<file path="src/rtl/run_ctrl.sv">
// Run controller for the mips32 core: sequences core reset, detects end-of-program, drains, reports done.
// Optional store counter (ports dce/we/stores) is enabled with `define RUN_CTRL_STORE_CNT_EN.
module run_ctrl #(
    parameter int unsigned     AW           = 32,
    parameter logic [AW-1:0]   END_ADDR     = AW'(32'd156),
    parameter int unsigned     RST_CYCLES   = 5,
    parameter int unsigned     DRAIN_CYCLES = 10,
    parameter int unsigned     TIMEOUT      = 100000,
    parameter int unsigned     CW           = 32
) (
    input  logic          clk,
    input  logic          rst,
    input  logic          start,
    input  logic [AW-1:0] iaddr,
    input  logic          ice,
`ifdef RUN_CTRL_STORE_CNT_EN
    input  logic          dce,
    input  logic [3:0]    we,
    output logic [CW-1:0] stores,
`endif
    output logic          core_rst_n,
    output logic          busy,
    output logic          done,
    output logic          timed_out,
    output logic [CW-1:0] cycles,
    output logic [CW-1:0] fetches
);

    localparam int unsigned RCW = (RST_CYCLES > 1) ? $clog2(RST_CYCLES) : 1;
    localparam int unsigned DCW = (DRAIN_CYCLES > 0) ? $clog2(DRAIN_CYCLES + 1) : 1;
    localparam int unsigned WDW = (TIMEOUT > 1) ? $clog2(TIMEOUT) : 1;

    typedef enum logic [2:0] {
        S_IDLE,
        S_RESET,
        S_RUN,
        S_DRAIN,
        S_DONE
    } state_t;

    state_t         state_q, state_d;
    logic [RCW-1:0] rcnt_q, rcnt_d;
    logic [DCW-1:0] dcnt_q, dcnt_d;
    logic [WDW-1:0] wdog_q, wdog_d;
    logic           timed_out_d;
    logic [CW-1:0]  cycles_d, fetches_d;
    logic           core_on;
`ifdef RUN_CTRL_STORE_CNT_EN
    logic [CW-1:0]  stores_d;
`endif

    function automatic logic [CW-1:0] sat_inc(input logic [CW-1:0] v);
        return (&v) ? v : v + CW'(1);
    endfunction

    // Next-state and next-counter logic
    always_comb begin
        state_d     = state_q;
        rcnt_d      = rcnt_q;
        dcnt_d      = dcnt_q;
        wdog_d      = wdog_q;
        timed_out_d = timed_out;
        cycles_d    = cycles;
        fetches_d   = fetches;
`ifdef RUN_CTRL_STORE_CNT_EN
        stores_d    = stores;
`endif
        core_on     = (state_q == S_RUN) || (state_q == S_DRAIN);

        if (core_on) begin
            cycles_d = sat_inc(cycles);
            if (ice) begin
                fetches_d = sat_inc(fetches);
            end
`ifdef RUN_CTRL_STORE_CNT_EN
            if (dce && (|we)) begin
                stores_d = sat_inc(stores);
            end
`endif
        end

        case (state_q)
            S_IDLE, S_DONE: begin
                if (start) begin
                    state_d     = S_RESET;
                    rcnt_d      = RCW'(RST_CYCLES - 1);
                    cycles_d    = '0;
                    fetches_d   = '0;
                    timed_out_d = 1'b0;
`ifdef RUN_CTRL_STORE_CNT_EN
                    stores_d    = '0;
`endif
                end
            end
            S_RESET: begin
                if (rcnt_q == '0) begin
                    state_d = S_RUN;
                    wdog_d  = '0;
                end else begin
                    rcnt_d = rcnt_q - RCW'(1);
                end
            end
            S_RUN: begin
                wdog_d = wdog_q + WDW'(1);
                // An end-address match beats a watchdog expiry in the same cycle
                if (iaddr == END_ADDR) begin
                    if (DRAIN_CYCLES == 0) begin
                        state_d = S_DONE;
                    end else begin
                        state_d = S_DRAIN;
                        dcnt_d  = DCW'(DRAIN_CYCLES);
                    end
                end else if (wdog_q == WDW'(TIMEOUT - 1)) begin
                    state_d     = S_DONE;
                    timed_out_d = 1'b1;
                end
            end
            S_DRAIN: begin
                if (dcnt_q == DCW'(1)) begin
                    state_d = S_DONE;
                end else begin
                    dcnt_d = dcnt_q - DCW'(1);
                end
            end
            default: state_d = S_IDLE;
        endcase
    end

    // State, counters and registered decodes of the next state
    always_ff @(posedge clk) begin
        if (rst) begin
            state_q    <= S_IDLE;
            rcnt_q     <= '0;
            dcnt_q     <= '0;
            wdog_q     <= '0;
            timed_out  <= 1'b0;
            cycles     <= '0;
            fetches    <= '0;
            core_rst_n <= 1'b0;
            busy       <= 1'b0;
            done       <= 1'b0;
`ifdef RUN_CTRL_STORE_CNT_EN
            stores     <= '0;
`endif
        end else begin
            state_q    <= state_d;
            rcnt_q     <= rcnt_d;
            dcnt_q     <= dcnt_d;
            wdog_q     <= wdog_d;
            timed_out  <= timed_out_d;
            cycles     <= cycles_d;
            fetches    <= fetches_d;
            core_rst_n <= (state_d == S_RUN) || (state_d == S_DRAIN);
            busy       <= (state_d == S_RESET) || (state_d == S_RUN) || (state_d == S_DRAIN);
            done       <= (state_d == S_DONE);
`ifdef RUN_CTRL_STORE_CNT_EN
            stores     <= stores_d;
`endif
        end
    end

endmodule

</file>
<file path="config.mk">
export PLATFORM = ihp-sg13g2
export DESIGN_NAME = run_ctrl
export DESIGN_NICKNAME = d
export VERILOG_FILES = /design/src/rtl/run_ctrl.sv
export SDC_FILE = /design/constraint.sdc
export NUM_CORES = 1
export LEC_CHECK = 0
export ABC_AREA = 1
export BUFFER_PORTS_ARGS = -buffer_cell sg13g2_buf_2
export CORE_MARGIN = 20
export CORE_UTILIZATION = 46
export CTS_BUF_LIST = sg13g2_buf_4 sg13g2_buf_8 sg13g2_buf_16
export DETAILED_ROUTE_END_ITERATION = 16
export PLACE_DENSITY_LB_ADDON = 0.15
export RECOVER_POWER = 100
export SYNTH_ARGS = -nofsm -noshare
export SYNTH_HDL_FRONTEND = slang
export SYNTH_SLANG_ARGS = --single-unit
</file>
<file path="constraint.sdc">
create_clock -name clk -period 1.9 [get_ports clk]
set_input_delay 0.19 -clock clk [delete_from_list [all_inputs] [get_ports clk]]
set_output_delay 0.19 -clock clk [all_outputs]
set_load 0.1 [all_outputs]
</file>
<file path="ihp-sg13g2_excerpts/config.mk">
# From ihp-sg13g2/config.mk (excerpt)
# The design's config.mk overrides what is set with ?=.
export DONT_USE_CELLS += \
sg13g2_lgcp_1 \
sg13g2_sighold \
sg13g2_slgcp_1 \
sg13g2_dfrbp_2
export IO_PLACER_V ?= Metal2
export IO_PLACER_H ?= Metal3
export CORE_MARGIN ?= 17.5
export PLACE_DENSITY ?= 0.65
export MIN_ROUTING_LAYER    ?= Metal2
export MAX_ROUTING_LAYER    ?= Metal5
</file>
<file path="ihp-sg13g2_excerpts/tech.lef">
# From ihp-sg13g2/lef/sg13g2_tech.lef (excerpt)
LAYER Metal2
  TYPE ROUTING ;
  DIRECTION VERTICAL ;
  PITCH 0.48 ;
  WIDTH 0.20 ;
END Metal2
LAYER Metal3
  TYPE ROUTING ;
  DIRECTION HORIZONTAL ;
  PITCH 0.42 ;
  WIDTH 0.20 ;
END Metal3
LAYER Metal4
  TYPE ROUTING ;
  DIRECTION VERTICAL ;
  PITCH 0.48 ;
  WIDTH 0.20 ;
END Metal4
LAYER Metal5
  TYPE ROUTING ;
  DIRECTION HORIZONTAL ;
  PITCH 0.42 ;
  WIDTH 0.20 ;
END Metal5
# From ihp-sg13g2/lef/sg13g2_stdcell.lef (excerpt)
SITE CoreSite
  CLASS CORE ;
  SIZE 0.48 BY 3.78 ;
END CoreSite
</file>
<file path="ihp-sg13g2_excerpts/setRC.tcl">
# From ihp-sg13g2/setRC.tcl (excerpt)
# kohm/um and pF/um, for estimates until the routed wires are extracted.
set_layer_rc -layer Metal2 -resistance 2.53519E-03 -capacitance 1.69121E-04
set_layer_rc -layer Metal3 -resistance 1.54329E-03 -capacitance 1.82832E-04
set_layer_rc -layer Metal4 -resistance 6.31424E-04 -capacitance 1.66454E-04
set_layer_rc -layer Metal5 -resistance 6.84051E-04 -capacitance 8.57431E-05
set_wire_rc -signal -resistance 2.07259E-03 -capacitance 1.73072E-04
set_wire_rc -clock -resistance 2.48603E-03 -capacitance 1.44812E-04
</file>
<file path="ihp-sg13g2_excerpts/cells.lib">
/* An excerpt, not the whole library; the values are those that the flow read. Cells: for some kinds
   of gate, the type with the most total area after synthesis (run 1). Some cells of the worst setup
   path after synthesis (run 1) are included. Some of that path's arcs have their delay table, in
   full. Everything else is left out. */
/* ihp-sg13g2/lib/sg13g2_stdcell_typ_1p20V_25C.lib */
library (sg13g2_stdcell_typ_1p20V_25C) {
  delay_model : table_lookup;
  capacitive_load_unit (1,pf);
  leakage_power_unit : "1pW";
  time_unit : "1ns";
  voltage_unit : "1V";
  input_threshold_pct_fall : 50;
  input_threshold_pct_rise : 50;
  nom_temperature : 25;
  nom_voltage : 1.2;
  output_threshold_pct_fall : 50;
  output_threshold_pct_rise : 50;
  slew_lower_threshold_pct_fall : 20;
  slew_lower_threshold_pct_rise : 20;
  slew_upper_threshold_pct_fall : 80;
  slew_upper_threshold_pct_rise : 80;
  operating_conditions (sg13g2_stdcell_typ_1p20V_25C) {
    process : 1;
    temperature : 25;
    voltage : 1.2;
  }
  lu_table_template (TIMING_DELAY_7x7ds1) {
    variable_1 : input_net_transition;
    variable_2 : total_output_net_capacitance;
  }
  cell (sg13g2_a21oi_1) {
    area : 9.072;
    cell_leakage_power : 114.477;
    pin (Y) {
      direction : "output";
      function : "!((A1*A2)+B1)";
    }
    pin (A1) {
      direction : "input";
      capacitance : 0.00301392;
    }
    pin (A2) {
      direction : "input";
      capacitance : 0.00304949;
    }
    pin (B1) {
      direction : "input";
      capacitance : 0.00287829;
    }
  }
  cell (sg13g2_dfrbpq_1) {
    area : 48.9888;
    cell_leakage_power : 510.516;
    pin (Q) {
      direction : "output";
      function : "IQ";
    }
    pin (CLK) {
      direction : "input";
      capacitance : 0.00276968;
    }
    pin (D) {
      direction : "input";
      capacitance : 0.00141962;
    }
    pin (RESET_B) {
      direction : "input";
      capacitance : 0.00508666;
    }
    ff (IQ,IQN) {
      clear : "RESET_B'";
      clocked_on : "CLK";
      next_state : "D";
    }
  }
  cell (sg13g2_inv_1) {
    area : 5.4432;
    cell_leakage_power : 63.0032;
    pin (Y) {
      direction : "output";
      function : "!(A)";
    }
    pin (A) {
      direction : "input";
      capacitance : 0.00286745;
    }
  }
  cell (sg13g2_nand2_1) {
    area : 7.2576;
    cell_leakage_power : 81.2456;
    pin (Y) {
      direction : "output";
      function : "!(A*B)";
    }
    pin (A) {
      direction : "input";
      capacitance : 0.00288593;
    }
    pin (B) {
      direction : "input";
      capacitance : 0.00297812;
    }
  }
  cell (sg13g2_nand2_2) {
    area : 10.8864;
    pin (Y) {
      direction : "output";
      function : "!(A*B)";
      timing () {
        related_pin : "B";
        timing_sense : negative_unate;
        timing_type : combinational;
        cell_fall (TIMING_DELAY_7x7ds1) {
          index_1 ("0.0186, 0.0966, 0.174, 0.3294, 0.6408, 1.263, 2.5074");
          index_2 ("0.001, 0.0468, 0.078, 0.1296, 0.216, 0.36, 0.6");
          values ( \
            "0.0335398, 0.133185, 0.199677, 0.309473, 0.493418, 0.799786, 1.31017", \
            "0.0573555, 0.170153, 0.237361, 0.347459, 0.53152, 0.838136, 1.34871", \
            "0.0707263, 0.201703, 0.271956, 0.383336, 0.567648, 0.874229, 1.38559", \
            "0.0874377, 0.253501, 0.332187, 0.450887, 0.638709, 0.946017, 1.45676", \
            "0.109149, 0.33448, 0.431088, 0.567201, 0.771483, 1.08904, 1.60204", \
            "0.141235, 0.454795, 0.580609, 0.752435, 0.993675, 1.34648, 1.8855", \
            "0.190172, 0.620193, 0.797667, 1.02807, 1.33693, 1.76615, 2.37824" \
          );
        }
      }
    }
    pin (A) {
      direction : "input";
      capacitance : 0.00559162;
    }
    pin (B) {
      direction : "input";
      capacitance : 0.00571313;
    }
  }
  cell (sg13g2_nor3_2) {
    area : 16.3296;
    pin (Y) {
      direction : "output";
      function : "!(A+B+C)";
      timing () {
        related_pin : "C";
        timing_sense : negative_unate;
        timing_type : combinational;
        cell_rise (TIMING_DELAY_7x7ds1) {
          index_1 ("0.0186, 0.0966, 0.174, 0.3294, 0.6408, 1.263, 2.5074");
          index_2 ("0.001, 0.0468, 0.078, 0.1296, 0.216, 0.36, 0.6");
          values ( \
            "0.0462979, 0.253526, 0.390759, 0.617562, 0.997037, 1.62928, 2.68308", \
            "0.0695274, 0.282839, 0.420789, 0.648393, 1.02916, 1.66096, 2.71514", \
            "0.0837911, 0.313448, 0.451341, 0.678827, 1.05892, 1.69223, 2.74592", \
            "0.103388, 0.372808, 0.514885, 0.74282, 1.1224, 1.75539, 2.80949", \
            "0.131708, 0.469908, 0.631673, 0.872589, 1.25616, 1.88833, 2.94145", \
            "0.171893, 0.606864, 0.806901, 1.08925, 1.50625, 2.1514, 3.20189", \
            "0.229713, 0.794729, 1.05377, 1.40776, 1.91268, 2.63493, 3.73142" \
          );
        }
      }
    }
    pin (A) {
      direction : "input";
      capacitance : 0.00575969;
    }
    pin (B) {
      direction : "input";
      capacitance : 0.0057518;
    }
    pin (C) {
      direction : "input";
      capacitance : 0.00557185;
    }
  }
  cell (sg13g2_or2_1) {
    area : 9.072;
    pin (X) {
      direction : "output";
      function : "(A+B)";
      timing () {
        related_pin : "B";
        timing_sense : positive_unate;
        timing_type : combinational;
        cell_fall (TIMING_DELAY_7x7ds1) {
          index_1 ("0.0186, 0.0966, 0.174, 0.3294, 0.6408, 1.263, 2.5074");
          index_2 ("0.001, 0.0234, 0.039, 0.0648, 0.108, 0.18, 0.3");
          values ( \
            "0.0860163, 0.150795, 0.186651, 0.244755, 0.340859, 0.500857, 0.767174", \
            "0.117977, 0.183621, 0.219802, 0.277703, 0.373874, 0.533891, 0.800031", \
            "0.140645, 0.207804, 0.244218, 0.302437, 0.398807, 0.558768, 0.825166", \
            "0.173712, 0.24389, 0.280525, 0.338969, 0.435678, 0.595908, 0.862273", \
            "0.219241, 0.296161, 0.333912, 0.39195, 0.488291, 0.648049, 0.914875", \
            "0.278542, 0.368128, 0.406942, 0.465618, 0.561354, 0.720658, 0.987016", \
            "0.355177, 0.464747, 0.507278, 0.568846, 0.667107, 0.827075, 1.09223" \
          );
        }
      }
    }
    pin (A) {
      direction : "input";
      capacitance : 0.00246875;
    }
    pin (B) {
      direction : "input";
      capacitance : 0.00229712;
    }
  }
}
</file>
* Word-level counts from Yosys, hierarchy flattened
Index checks and enable logic that the tools add are counted.
** Word-level totals
- Bits in registers :: 95
- Bits of input ports :: 36
- Output and inout bits :: 68
- Logic and storage cells :: 77
** Cells by class
- Add/sub/neg operators :: 5
- Equality and inequality tests :: 18
- Multiplexer cells :: 27
- Reduce and logical (&&, ||, !) cells :: 17
** Operator list (count)
- 32-bit two-way mux :: 9
- 32-bit by 1-bit adder with 32-bit output (second input constant) :: 2
- 32-bit AND reduction :: 2
- 17-bit one-hot mux with 2 select lines :: 1
- 32-bit by 8-bit == test with 1-bit output (second input constant) :: 1
- 3-bit two-way mux :: 7
- 17-bit by 1-bit adder with 17-bit output (second input constant) :: 1
- 17-bit == test (second input constant) :: 1
- 17-bit two-way mux :: 1
- 3-bit by 2-bit == test with 1-bit output (second input constant) :: 4
- 3-bit one-hot mux with 4 select lines :: 1
- 2-bit != test (second input constant) :: 5
- 4-bit two-way mux :: 2
- 4-bit one-hot mux with 2 select lines :: 1
- 2-bit nonzero test :: 4
- 3-bit by 1-bit == test with 1-bit output (second input constant) :: 2
- 3-bit == test (second input constant) :: 2
- 3-bit logical NOT :: 2
- 3-bit one-hot mux with 2 select lines :: 1
- 3-bit AND reduction :: 2
- 4-bit by 1-bit == test with 1-bit output (second input constant) :: 1
- 1-bit logical OR :: 4
- 2-bit by 1-bit != test with 1-bit output (second input constant) :: 2
- 4-bit AND reduction :: 1
- other kinds (6) :: 8

* Logic depth before layout (Yosys ltp)
Gate-level depths: netlist (run 1).
- Depth after elaboration :: 7
- Gate-level depth with buffers :: 14
- Mapped depth without buffers :: 14

* Worst setup path before layout (run 1)
No wires, ideal clock.
- Path type :: reg-to-reg
- From :: register, netlist name core_rst_n
- To :: register cycles[23]
- Library setup time :: 0.124 ns
- Data arrival time :: 1.745 ns
- Data required time :: 1.776 ns
- Path slack :: 0.030 ns
- Stages on the path, launching flop included :: 10
- Path buffers :: 0
- Period minus slack after synthesis :: 1.870 ns
- Cell sequence :: dfrbpq_1 nand2_2 nor3_2 nand3_1 nor2_2 nand3b_1 nor2_2 nand4_1 or2_1 a21oi_2
** RTL lines
- end signal: assignment :: RTL line 151 : cycles <= cycles_d;
- end: declaration :: RTL line 25 : output logic [CW-1:0] cycles,

* Worst setup path in the final report (run 1)
- From :: register cycles[4]
- To :: register cycles[3]
** Between the ends
- Word-level cells in the longest chain between the ends :: 5
** RTL lines
- 32-bit AND reduction (*) :: RTL line 53 : return (&v) ? v : v + CW'(1);
- 32-bit two-way mux (*) :: RTL line 53
- 32-bit two-way mux (*) :: RTL line 70 : if (core_on) begin
- 32-bit two-way mux :: RTL line 84 : if (start) begin
- 32-bit two-way mux (*) :: RTL line 82 : case (state_q)
Every way passes the cells marked *; elsewhere a longest branch is shown, timed or not.
A chain may end at the register's enable or synchronous reset.

* The excerpt's cells in the synthesized netlist (run 1)
** Cells by type
- dfrbpq_1 :: count 93, total area 4556.0 um^2
- a21oi_1 :: count 81, total area 734.8 um^2
- nand2_1 :: count 99, total area 718.5 um^2
- inv_1 :: count 79, total area 430.0 um^2
- nor3_2 :: count 7, total area 114.3 um^2
- nand2_2 :: count 5, total area 54.4 um^2
- or2_1 :: count 2, total area 18.1 um^2
- other types (25) :: count 257, total area 2618.1 um^2
- all cells :: count 623, total area 9244.3 um^2

* Cell delays on the worst setup path before layout (run 1)
No wires, ideal clock.
** Launch
- Path type :: reg-to-reg
- Clock arrival at the launching flip-flop :: 0.0000 ns
** Arc by arc
- dfrbpq_1 :: pins CLK -> Q, edge in and out rise -> rise, input transition 0.0000 ns, output load 0.1141 pF, cell delay 0.4642 ns, arrival at the output 0.4642 ns
- nand2_2 :: pins B -> Y, edge in and out rise -> fall, input transition 0.4669 ns, output load 0.0282 pF, cell delay 0.2111 ns, arrival at the output 0.6753 ns
- nor3_2 :: pins C -> Y, edge in and out fall -> rise, input transition 0.1496 ns, output load 0.0192 pF, cell delay 0.1686 ns, arrival at the output 0.8438 ns
- nand3_1 :: pins A -> Y, edge in and out rise -> fall, input transition 0.1686 ns, output load 0.0134 pF, cell delay 0.1763 ns, arrival at the output 1.0201 ns
- nor2_2 :: pins B -> Y, edge in and out fall -> rise, input transition 0.1874 ns, output load 0.0089 pF, cell delay 0.0995 ns, arrival at the output 1.1196 ns
- nand3b_1 :: pins B -> Y, edge in and out rise -> fall, input transition 0.0825 ns, output load 0.0134 pF, cell delay 0.1557 ns, arrival at the output 1.2753 ns
- nor2_2 :: pins B -> Y, edge in and out fall -> rise, input transition 0.1736 ns, output load 0.0177 pF, cell delay 0.1362 ns, arrival at the output 1.4116 ns
- nand4_1 :: pins A -> Y, edge in and out rise -> fall, input transition 0.1146 ns, output load 0.0053 pF, cell delay 0.1239 ns, arrival at the output 1.5354 ns
- or2_1 :: pins B -> X, edge in and out fall -> fall, input transition 0.1508 ns, output load 0.0060 pF, cell delay 0.1487 ns, arrival at the output 1.6841 ns
- a21oi_2 :: pins A2 -> Y, edge in and out fall -> rise, input transition 0.0435 ns, output load 0.0014 pF, cell delay 0.0610 ns, arrival at the output 1.7451 ns
** End of the path
- Data arrival time :: 1.7451 ns
- Data required time :: 1.7756 ns
- Path slack :: 0.0304 ns

==> metrics.yaml, run 1 <==
global_route:
  grt_pass1_vias: 4647
  grt.overflow.total: 0
  grt_pass1_wl_um: 29500
  antenna_found_initial: 0
  grt_max_degree: 17
  grt_usage: 0.0768
clock_tree:
  cts.clk_slew.worst_paths_ns: 0.03
  postCtsSetupBuffers: 0
  cts_buffers: 17
  htreeDepth: 4
  cts_buffer_depth: 2
  clock_sinks: 93
  insertion_delay_ns: 0.30
  cts_tree: "built"
  cts_resized: 0
  cts_hold_buf: 0
  cts_root_buf: "buf_8"
timing:
  fmax_ghz: 0.579
  hold_violations: 0
  period_needed_ns: 1.73
  slew-limit-headroom: 0.813
  grt_setup_unrepaired: "false"
  finClkSkew_ns: 0.00620
  drv_slew: 0
  fin_crit_sh: 0.908
  tightest_slew_ns: 0.468
  setup_tns_ns: 0
  worst_hold_slack_ns: 0.0837
  setup_viol: 0
  drv_fanout: 1
pwr:
  p_leak_nw: 526
  p_int_mw: 4.03
  fin_total_pwr_mw: 4.84
  p_switching_uw: 809
  sw_frac_of_total: 0.167
  ir_worst_vdd_uv: 5990
  powerDensity_nw_per_um2: 419
  seqPwrFrac: 0.560
  combinationalPowerShare: 0.059
  clkPwrFrac: 0.382
floorplan:
  die_area_um2: 33000
  die_w_um: 182
  core_um2: 19300
  start_util: 0.480
  rows: 36
  taps: 0
  die_y_um: 182
  ios: 104
layout:
  fin_util: 0.600
  nFillCells: 1060
  n_antenna_cell: 0
  fin_cells: 851
  drive_gt1_frac: 0.0893
  syn2layout_area_growth_pct: 25.1
  multiInputGateArea_um2: 4070
  fin_nets: 886
  regArea_um2: 4560
synthesis:
  synth.top_cell.area_share: 0.493
  synth.avg_cell_area_um2: 14.8
  yosys-top-cells-count: "nand2_1 (99), dfrbpq_1 (93), a21oi_1 (81), inv_1 (79), nor2_1 (40)"
  synth.yosys.seq_area_share: 0.493
  synth_area_leaders: "dfrbpq_1 (49%), a21oi_1 (7.9%), nand2_1 (7.8%)"
  syn_area_um2: 9240
  yosysWarnings: 1
  syn_inst: 623
  synth_most_common_cell: "nand2_1"
  ys_ff_latch: 93
  synth_ff_type: "dfrbpq_1"
  synth_top_area_cell: "dfrbpq_1"
  synthDistinctLibCells: 32
worst_setup_path:
  rr_worst_depth: 8
  start_kind: "register"
  path_delay_family: "simple AND/OR/NAND/NOR gates"
  worstPathBufferInverterCount: 2
  arrival_ns: 1.89
  path_depth: 8
  worst_path_most_repeated_cell: "buf_1"
  max_stage_delay_ns: 0.27
  path_class: "reg2reg"
  crit_path_max_fanout: 8
  crit_slowest_cell: "nor4_1"
  cp.required_ns: 2.06
  crit_path_end_kind: "register"
  crit_chain: "nand2_1 > nor3_1 > nand2b_1 > nor4_1 > nand4_1 > buf_1 > buf_1 > a21oi_1"
min_path:
  whs_path_depth: 2
  hp-class: "in2reg"
placement:
  gp_congestion: 0.534
  dp_hpwl_um: 15200
  io_buffers: 103
  placed_cells: 828
detailed_routing:
  firstDrtPassIters: 5
  remaining_drc_errors: 0
  wl_per_cell_um: 21.9
  routed_wl_um: 18600
  ant_nets: 0
  viasPerCell: 5.46
  drtIter0Drc: 207
  vias: 4648
run:
  cap_violations: 0
status:
  status: "complete, but fails checks"
  violations: "fanout limit"
[per-stage QoR]
stage	area [um2]	setup slack (ns)
after global placement	10900	0.0662
after global routing	11600	0.000588
after floorplan	9910	0.0304
after detailed placement	10900	0.0541
after CTS	11700	0.0719
final	11600	0.174
[area by class of cell]
| class | instances | area share |
|---|---|---|
| Sequential cell | 93 | 0.394 |
| Clock buffer | 17 | 0.0648 |
| Timing Repair Buffer | 136 | 0.0911 |
| Inverter | 81 | 0.0387 |
| Clock inverter | 3 | 0.00141 |
| Multi-Input combinational cell | 428 | 0.352 |
| Tie cell | 93 | 0.0583 |
[per-layer routing]
metal	up-vias	routed length, um	track usage
Metal5	-	6	0
Metal2	2041	10300	0.202
Metal3	96	7920	0.115
Metal1	2509	-	-
Metal4	2	451	0.000541
[final timing paths]
| kind | from | endpoint | slack, ns |
|---|---|---|---|
| setup reg to reg | cycles[4] | cycles[3] | 0.17 |
| hold / removal | rst | wdog_q[3] | 0.08 |
| setup / recovery | cycles[4] | cycles[3] | 0.17 |
| hold reg to reg | timed_out | timed_out | 0.30 |
[layout by cell type (no fill, tap or decap), types with 15 or more instances in the layout]
cell type  instances
tiehi             93
nand4_1           18
a21oi_1           82
dfrbpq_1          93
o21ai_1           18
nand2_1           99
nand2b_1          15
nor3_1            18
nor4_1            15
buf_16            16
buf_2             37
inv_1             82
nor2_1            41
nand3_1           27
xnor2_1           28
buf_1             99
[cells by family after synthesis]
family | after synthesis | share of synthesized area
compound gates | 114 | 0.120
xor+xnor | 38 | 0.0597
buf+inv | 101 | 0.0652
flops | 93 | 0.493
other cells | 1 | 0.000785
simple gates | 276 | 0.262
[power groups by stage]
stage / logic (mW) / registers (mW) / clock network, mW
floorplan: 0.147 / 2.78 / 0
global placement: 0.280 / 2.74 / 0
detailed placement: 0.287 / 2.74 / 0
CTS: 0.288 / 2.71 / 1.89
global route: 0.317 / 2.71 / 1.96
finish: 0.284 / 2.71 / 1.85
[sequential cells by signal (all words and copies together) (netlist names)]
register    cells
state_q         1
fetches        32
rcnt_q          3
wdog_q         17
dcnt_q          4
timed_out       1
busy            1
core_rst_n      1
done            1
cycles         32
No activity file was read; power rests on OpenSTA's default activity.
==> run 2: changes to the inputs <==
Settings changed: MAX_ROUTING_LAYER set to Metal4, PLACE_DENSITY set to 0.69, PLACE_DENSITY_LB_ADDON 0.15 to unset.
==> run 2 against run 1 <==
Net effect:
- the run still ends with fanout limit unresolved
- clock skew about the same
- via count down 2.3%
- final cell count is 0.24% lower
- critical path depth is 2 higher
- die area stayed put
- critical endpoint is now cycles[25]
- largest power group unchanged
==> metrics.yaml, run 2 (synthesis results as in run 1) <==
worst_setup_path:
  r2r-start: "cycles[4]"
  worstSetupEndpoint: "cycles[25]"
  r2r_slack_ns: 0.19
  arrival_ns: 1.88
  crit_path_start: "cycles[4]"
  crit_path_end_kind: "register"
  r2r_end: "cycles[25]"
  rr_worst_depth: 10
  start_kind: "register"
  path_class: "reg2reg"
  cp.required_ns: 2.07
  crit_path_max_fanout: 6
timing:
  tightest_slew_ns: 0.458
  period_needed_ns: 1.71
  slew-limit-headroom: 0.817
  finClkSkew_ns: 0.00618
  grt_setup_unrepaired: "false"
  setup_viol: 0
  drv_slew: 0
  drv_fanout: 1
  fmax_ghz: 0.585
  fin_crit_sh: 0.900
  worst_slack_ns: 0.190
  hold_violations: 0
  setup_tns_ns: 0
pwr:
  ir_worst_vdd_uv: 7060
  fin_total_pwr_mw: 4.85
  p_leak_nw: 526
  powerDensity_nw_per_um2: 419
detailed_routing:
  ant_nets: 0
  metal2Wirelength_um: 9530
  viasPerCell: 5.35
  remaining_drc_errors: 0
  drtIter0Drc: 172
  routed_wl_um: 18000
  vias: 4540
  wl_metal4_um: 225
  wl_per_cell_um: 21.3
  firstDrtPassIters: 4
  metal3_length_um: 8300
placement:
  gp_congestion: 0.690
  dpl-instance-area_um2: 10900
  dp_hpwl_um: 14700
  pre_cts_slack_ns: 0.0809
  io_buffers: 103
layout:
  final_cell_mix: "nand2_1 (100), dfrbpq_1 (93), tiehi (93), buf_1 (93), inv_1 (83)"
  drive_gt1_frac: 0.0907
  reg.largest.list: "cycles: 32 flops, fetches: 32 flops, wdog_q: 17 flops"
  fin_nets: 884
  n_antenna_cell: 0
  final_area_um2: 11600
  syn2layout_area_growth_pct: 25.0
  final_common_cell: "nand2_1"
clock_tree:
  cts_hold_buf: 0
  htreeDepth: 4
  cts_buffer_depth: 2
  cts_tree: "built"
  insertion_delay_ns: 0.30
  cts_root_buf: "buf_8"
  clock_sinks: 93
  cts_buffers: 17
  cts.clk_slew.worst_paths_ns: 0.03
floorplan:
  ios: 104
  die_w_um: 182
  taps: 0
  rows: 36
  die_y_um: 182
  start_util: 0.480
  core_um2: 19300
  die_area_um2: 33000
global_route:
  antenna_found_initial: 0
  grt_usage: 0.104
  grt_pass1_vias: 4668
  grt.overflow.total: 0
  grt_pass1_wl_um: 29100
  grt_max_degree: 17
status:
  status: "complete, but fails checks"
  violations: "fanout limit"
min_path:
  hp-class: "in2reg"
run:
  cap_violations: 0
[run 2: what timing repair did]
| action | 4_1_cts | 5_1_grt |
|---|---|---|
| resized for setup | 0 | 1 |
| endpoints found under the setup margin | 0 | 22 |
| setup buffers | 0 | 2 |
[run 2: final cells by class]
class / count / area, um2
sequential: 93 / 4560
clock buffer: 17 / 749
fill: 1068 / 7710
inverter: 81 / 446
timing repair buffer: 134 / 1050
tie: 93 / 675
clock inverter: 3 / 16.3
multi-input combinational: 428 / 4060
[run 2: worst max-delay path, cell delays in order (launching register included)]
cell      delay [ns]
dfrbpq_1        0.23
nand2_1         0.07
nor3_1          0.24
nand3_1         0.21
nor2_1          0.14
nand3b_1        0.19
nor2_2          0.16
nand2_1         0.09
nor2_1          0.08
xnor2_1         0.10
a21oi_1         0.07
[run 2: power breakdown]
part           internal, mW  switching (mW)
combinational        0.0743           0.205
sequential             2.70          0.0167
clock                  1.26           0.591
[run 2: metal layers]
layer / part of all wire / vias up / GRT usage
Metal5: 0 / - / -
Metal4: 0.012 / 0 / 0
Metal3: 0.46 / 60 / 0.124
Metal2: 0.53 / 1993 / 0.183
Metal1: - / 2487 / -
[run 2: worst min path at each step]
stage,start,endpoint,slack [ns],cells past startpoint
after CTS,rst,wdog_q[12],0.08,2
final,rst,wdog_q[12],0.09,2
after global placement,wdog_q[3],wdog_q[3],0.30,2
after global routing,rst,wdog_q[12],0.08,2
after floorplan,wdog_q[13],wdog_q[13],0.28,2
after detailed placement,wdog_q[13],wdog_q[13],0.31,2
[run 2: metrics by stage]
| step | utilization | cells | hold slack (ns) |
|---|---|---|---|
| after global routing | 0.600 | 849 | 0.0775 |
| final | 0.600 | 849 | 0.0888 |
| after global placement | 0.566 | 827 | 0.296 |
| after floorplan | - | 715 | 0.283 |
| after detailed placement | 0.566 | 827 | 0.305 |
| after CTS | 0.606 | 847 | 0.0772 |
==> run 3: changes to the inputs <==
Settings changed: ABC_AREA 1 to unset.
==> run 3 against run 2 <==
Net effect:
- the run still ends with fanout limit unresolved
- flip-flop and latch count stayed put
- clock power hardly changed
- final cell count is 7.3% lower
- clock skew is 0.0030 ns higher
- core utilization is 2.4 points lower
- die area is 0.86% higher
- synthesized cell count is 7.1% lower
- combinational power is 1% higher
- clock-buffer cell count stayed put
- maximum frequency is 4.3% higher
- total power is 0.12% lower
- sequential power hardly changed
==> metrics.yaml, run 3 <==
detailed_routing:
  metal3_length_um: 7950
  vias: 4705
  remaining_drc_errors: 0
  drtIter0Drc: 236
  ant_nets: 0
  firstDrtPassIters: 4
  metal2Wirelength_um: 10500
  wl_per_cell_um: 23.9
  wl_metal4_um: 353
  routed_wl_um: 18800
  viasPerCell: 5.98
min_path:
  whs_path_depth: 2
  hp-start: "rst"
  hp-class: "in2reg"
  hold_end: "wdog_q[7]"
synthesis:
  synth.yosys.seq_area_share: 0.487
  yosysWarnings: 1
  synthDistinctLibCells: 35
  yosys-top-cells-count: "dfrbpq_1 (93), a21oi_1 (60), o21ai_1 (38), nand2_1 (35)"
  synth_most_common_cell: "dfrbpq_1"
  synth_area_leaders: "dfrbpq_1 (49%), a21oi_1 (5.8%), xor2_1 (4.0%)"
  synth.avg_cell_area_um2: 16.1
  synth.top_cell.area_share: 0.487
  syn_area_um2: 9350
  synth_top_area_cell: "dfrbpq_1"
  ys_ff_latch: 93
  syn_inst: 579
  synth_ff_type: "dfrbpq_1"
timing:
  drv_fanout: 1
  slew-limit-headroom: 0.822
  fmax_ghz: 0.610
  finClkSkew_ns: 0.00920
  worst_hold_slack_ns: 0.0518
  drv_slew: 0
  setup_tns_ns: 0
  period_needed_ns: 1.64
  tightest_slew_ns: 0.446
  hold_violations: 0
  grt_setup_unrepaired: "false"
  fin_crit_sh: 0.863
  setup_viol: 0
pwr:
  p_leak_nw: 578
  powerDensity_nw_per_um2: 423
  ir_worst_vdd_uv: 10400
  fin_total_pwr_mw: 4.84
clock_tree:
  cts_buffer_depth: 2
  cts_root_buf: "buf_8"
  cts.clk_slew.worst_paths_ns: 0.03
  htreeDepth: 4
  insertion_delay_ns: 0.30
  clock_sinks: 93
  cts_buffers: 17
  cts_tree: "built"
  postCtsSetupBuffers: 0
  cts_resized: 0
  cts_hold_buf: 0
worst_setup_path:
  r2r_slack_ns: 0.26
  crit_path_max_fanout: 8
  start_kind: "register"
  rr_worst_depth: 6
  crit_slowest_cell: "nor4_1"
  path_class: "reg2reg"
  r2r-start: "fetches[13]"
  crit_path_end_kind: "register"
  worst_path_most_repeated_cell: "nand4_1"
  path_delay_family: "simple AND/OR/NAND/NOR gates"
  max_stage_delay_ns: 0.30
  cp.required_ns: 2.07
  arrival_ns: 1.81
  worstPathBufferInverterCount: 1
  crit_chain: "nand4_1 > nor4_1 > and3_1 > buf_1 > nand4_1 > a21oi_1"
  r2r_end: "fetches[30]"
layout:
  final_common_cell: "buf_1"
  n_antenna_cell: 0
  final_area_um2: 11400
  reg.largest.list: "cycles: 32 flops, fetches: 32 flops, wdog_q: 17 flops"
  fin_nets: 822
  drive_gt1_frac: 0.0724
  fin_util: 0.576
  final_cell_mix: "buf_1 (104), dfrbpq_1 (93), tiehi (93), a21oi_1 (60), o21ai_1 (38)"
  syn2layout_area_growth_pct: 22.4
status:
  violations: "fanout limit"
  status: "complete, but fails checks"
floorplan:
  core_um2: 19900
  die_y_um: 183
  die_area_um2: 33300
  ios: 104
  die_w_um: 183
  rows: 37
  taps: 0
  start_util: 0.470
global_route:
  grt.overflow.total: 0
  grt_max_degree: 17
  grt_usage: 0.107
  antenna_found_initial: 0
  grt_pass1_vias: 4682
  grt_pass1_wl_um: 29800
run:
  cap_violations: 0
placement:
  gp_congestion: 0.716
  dp_hpwl_um: 14900
  dpl-instance-area_um2: 10800
  io_buffers: 103
run 3: cell type report:
class	instances	area [um2]
Timing Repair Buffer	139	1070
Fill cell	1098	8430
Tie cell	93	675
Inverter	20	109
Clock inverter	3	16.3
Clock buffer	17	749
Sequential cell	93	4560
Multi-Input combinational cell	422	4260
run 3: worst max-delay path by stage:
stage | start | end | slack, ns | cells past startpoint
floorplan | cycles[4] | cycles[13] | 0.23 | 7
global placement | cycles[4] | cycles[7] | 0.42 | 6
global route | core_rst_n | fetches[16] | 0.17 | 6
CTS | core_rst_n | fetches[16] | 0.33 | 6
detailed placement | core_rst_n | fetches[16] | 0.33 | 6
finish | fetches[13] | fetches[30] | 0.26 | 6
run 3: cells by family after synthesis:
family / synth area share
AOI/OAI and AO/OA: 0.121
xor gates and xnor gates: 0.0621
buffers and inverters: 0.0542
DFF: 0.487
muxes: 0.00388
other: 0.000777
and+or+nand+nor: 0.271
run 3: report_power, final:
part,switching [mW],internal [mW],total (mW)
logic,0.204,0.0801,0.284
clock network,0.587,1.26,1.85
registers,0.0165,2.69,2.71
total,0.808,4.03,4.84
run 3: through the flow:
stage	instances	setup slack, ns
global placement	767	0.421
finish	787	0.260
floorplan	671	0.228
global route	787	0.172
CTS	787	0.330
detailed placement	767	0.333
run 3: routing by layer:
layer   track usage  part of all wire  vias to the layer above
Metal2        0.202              0.56                     2152
Metal3        0.115              0.42                       86
Metal4            0             0.019                        0
Metal5            -                 0                        -
Metal1            -                 -                     2467
run 3: worst reg2reg max path, stage by stage (launching register included):
cell	delay, ns
dfrbpq_1	0.23
nand4_1	0.26
nor4_1	0.30
and3_1	0.27
buf_1	0.19
nand4_1	0.16
a21oi_1	0.10
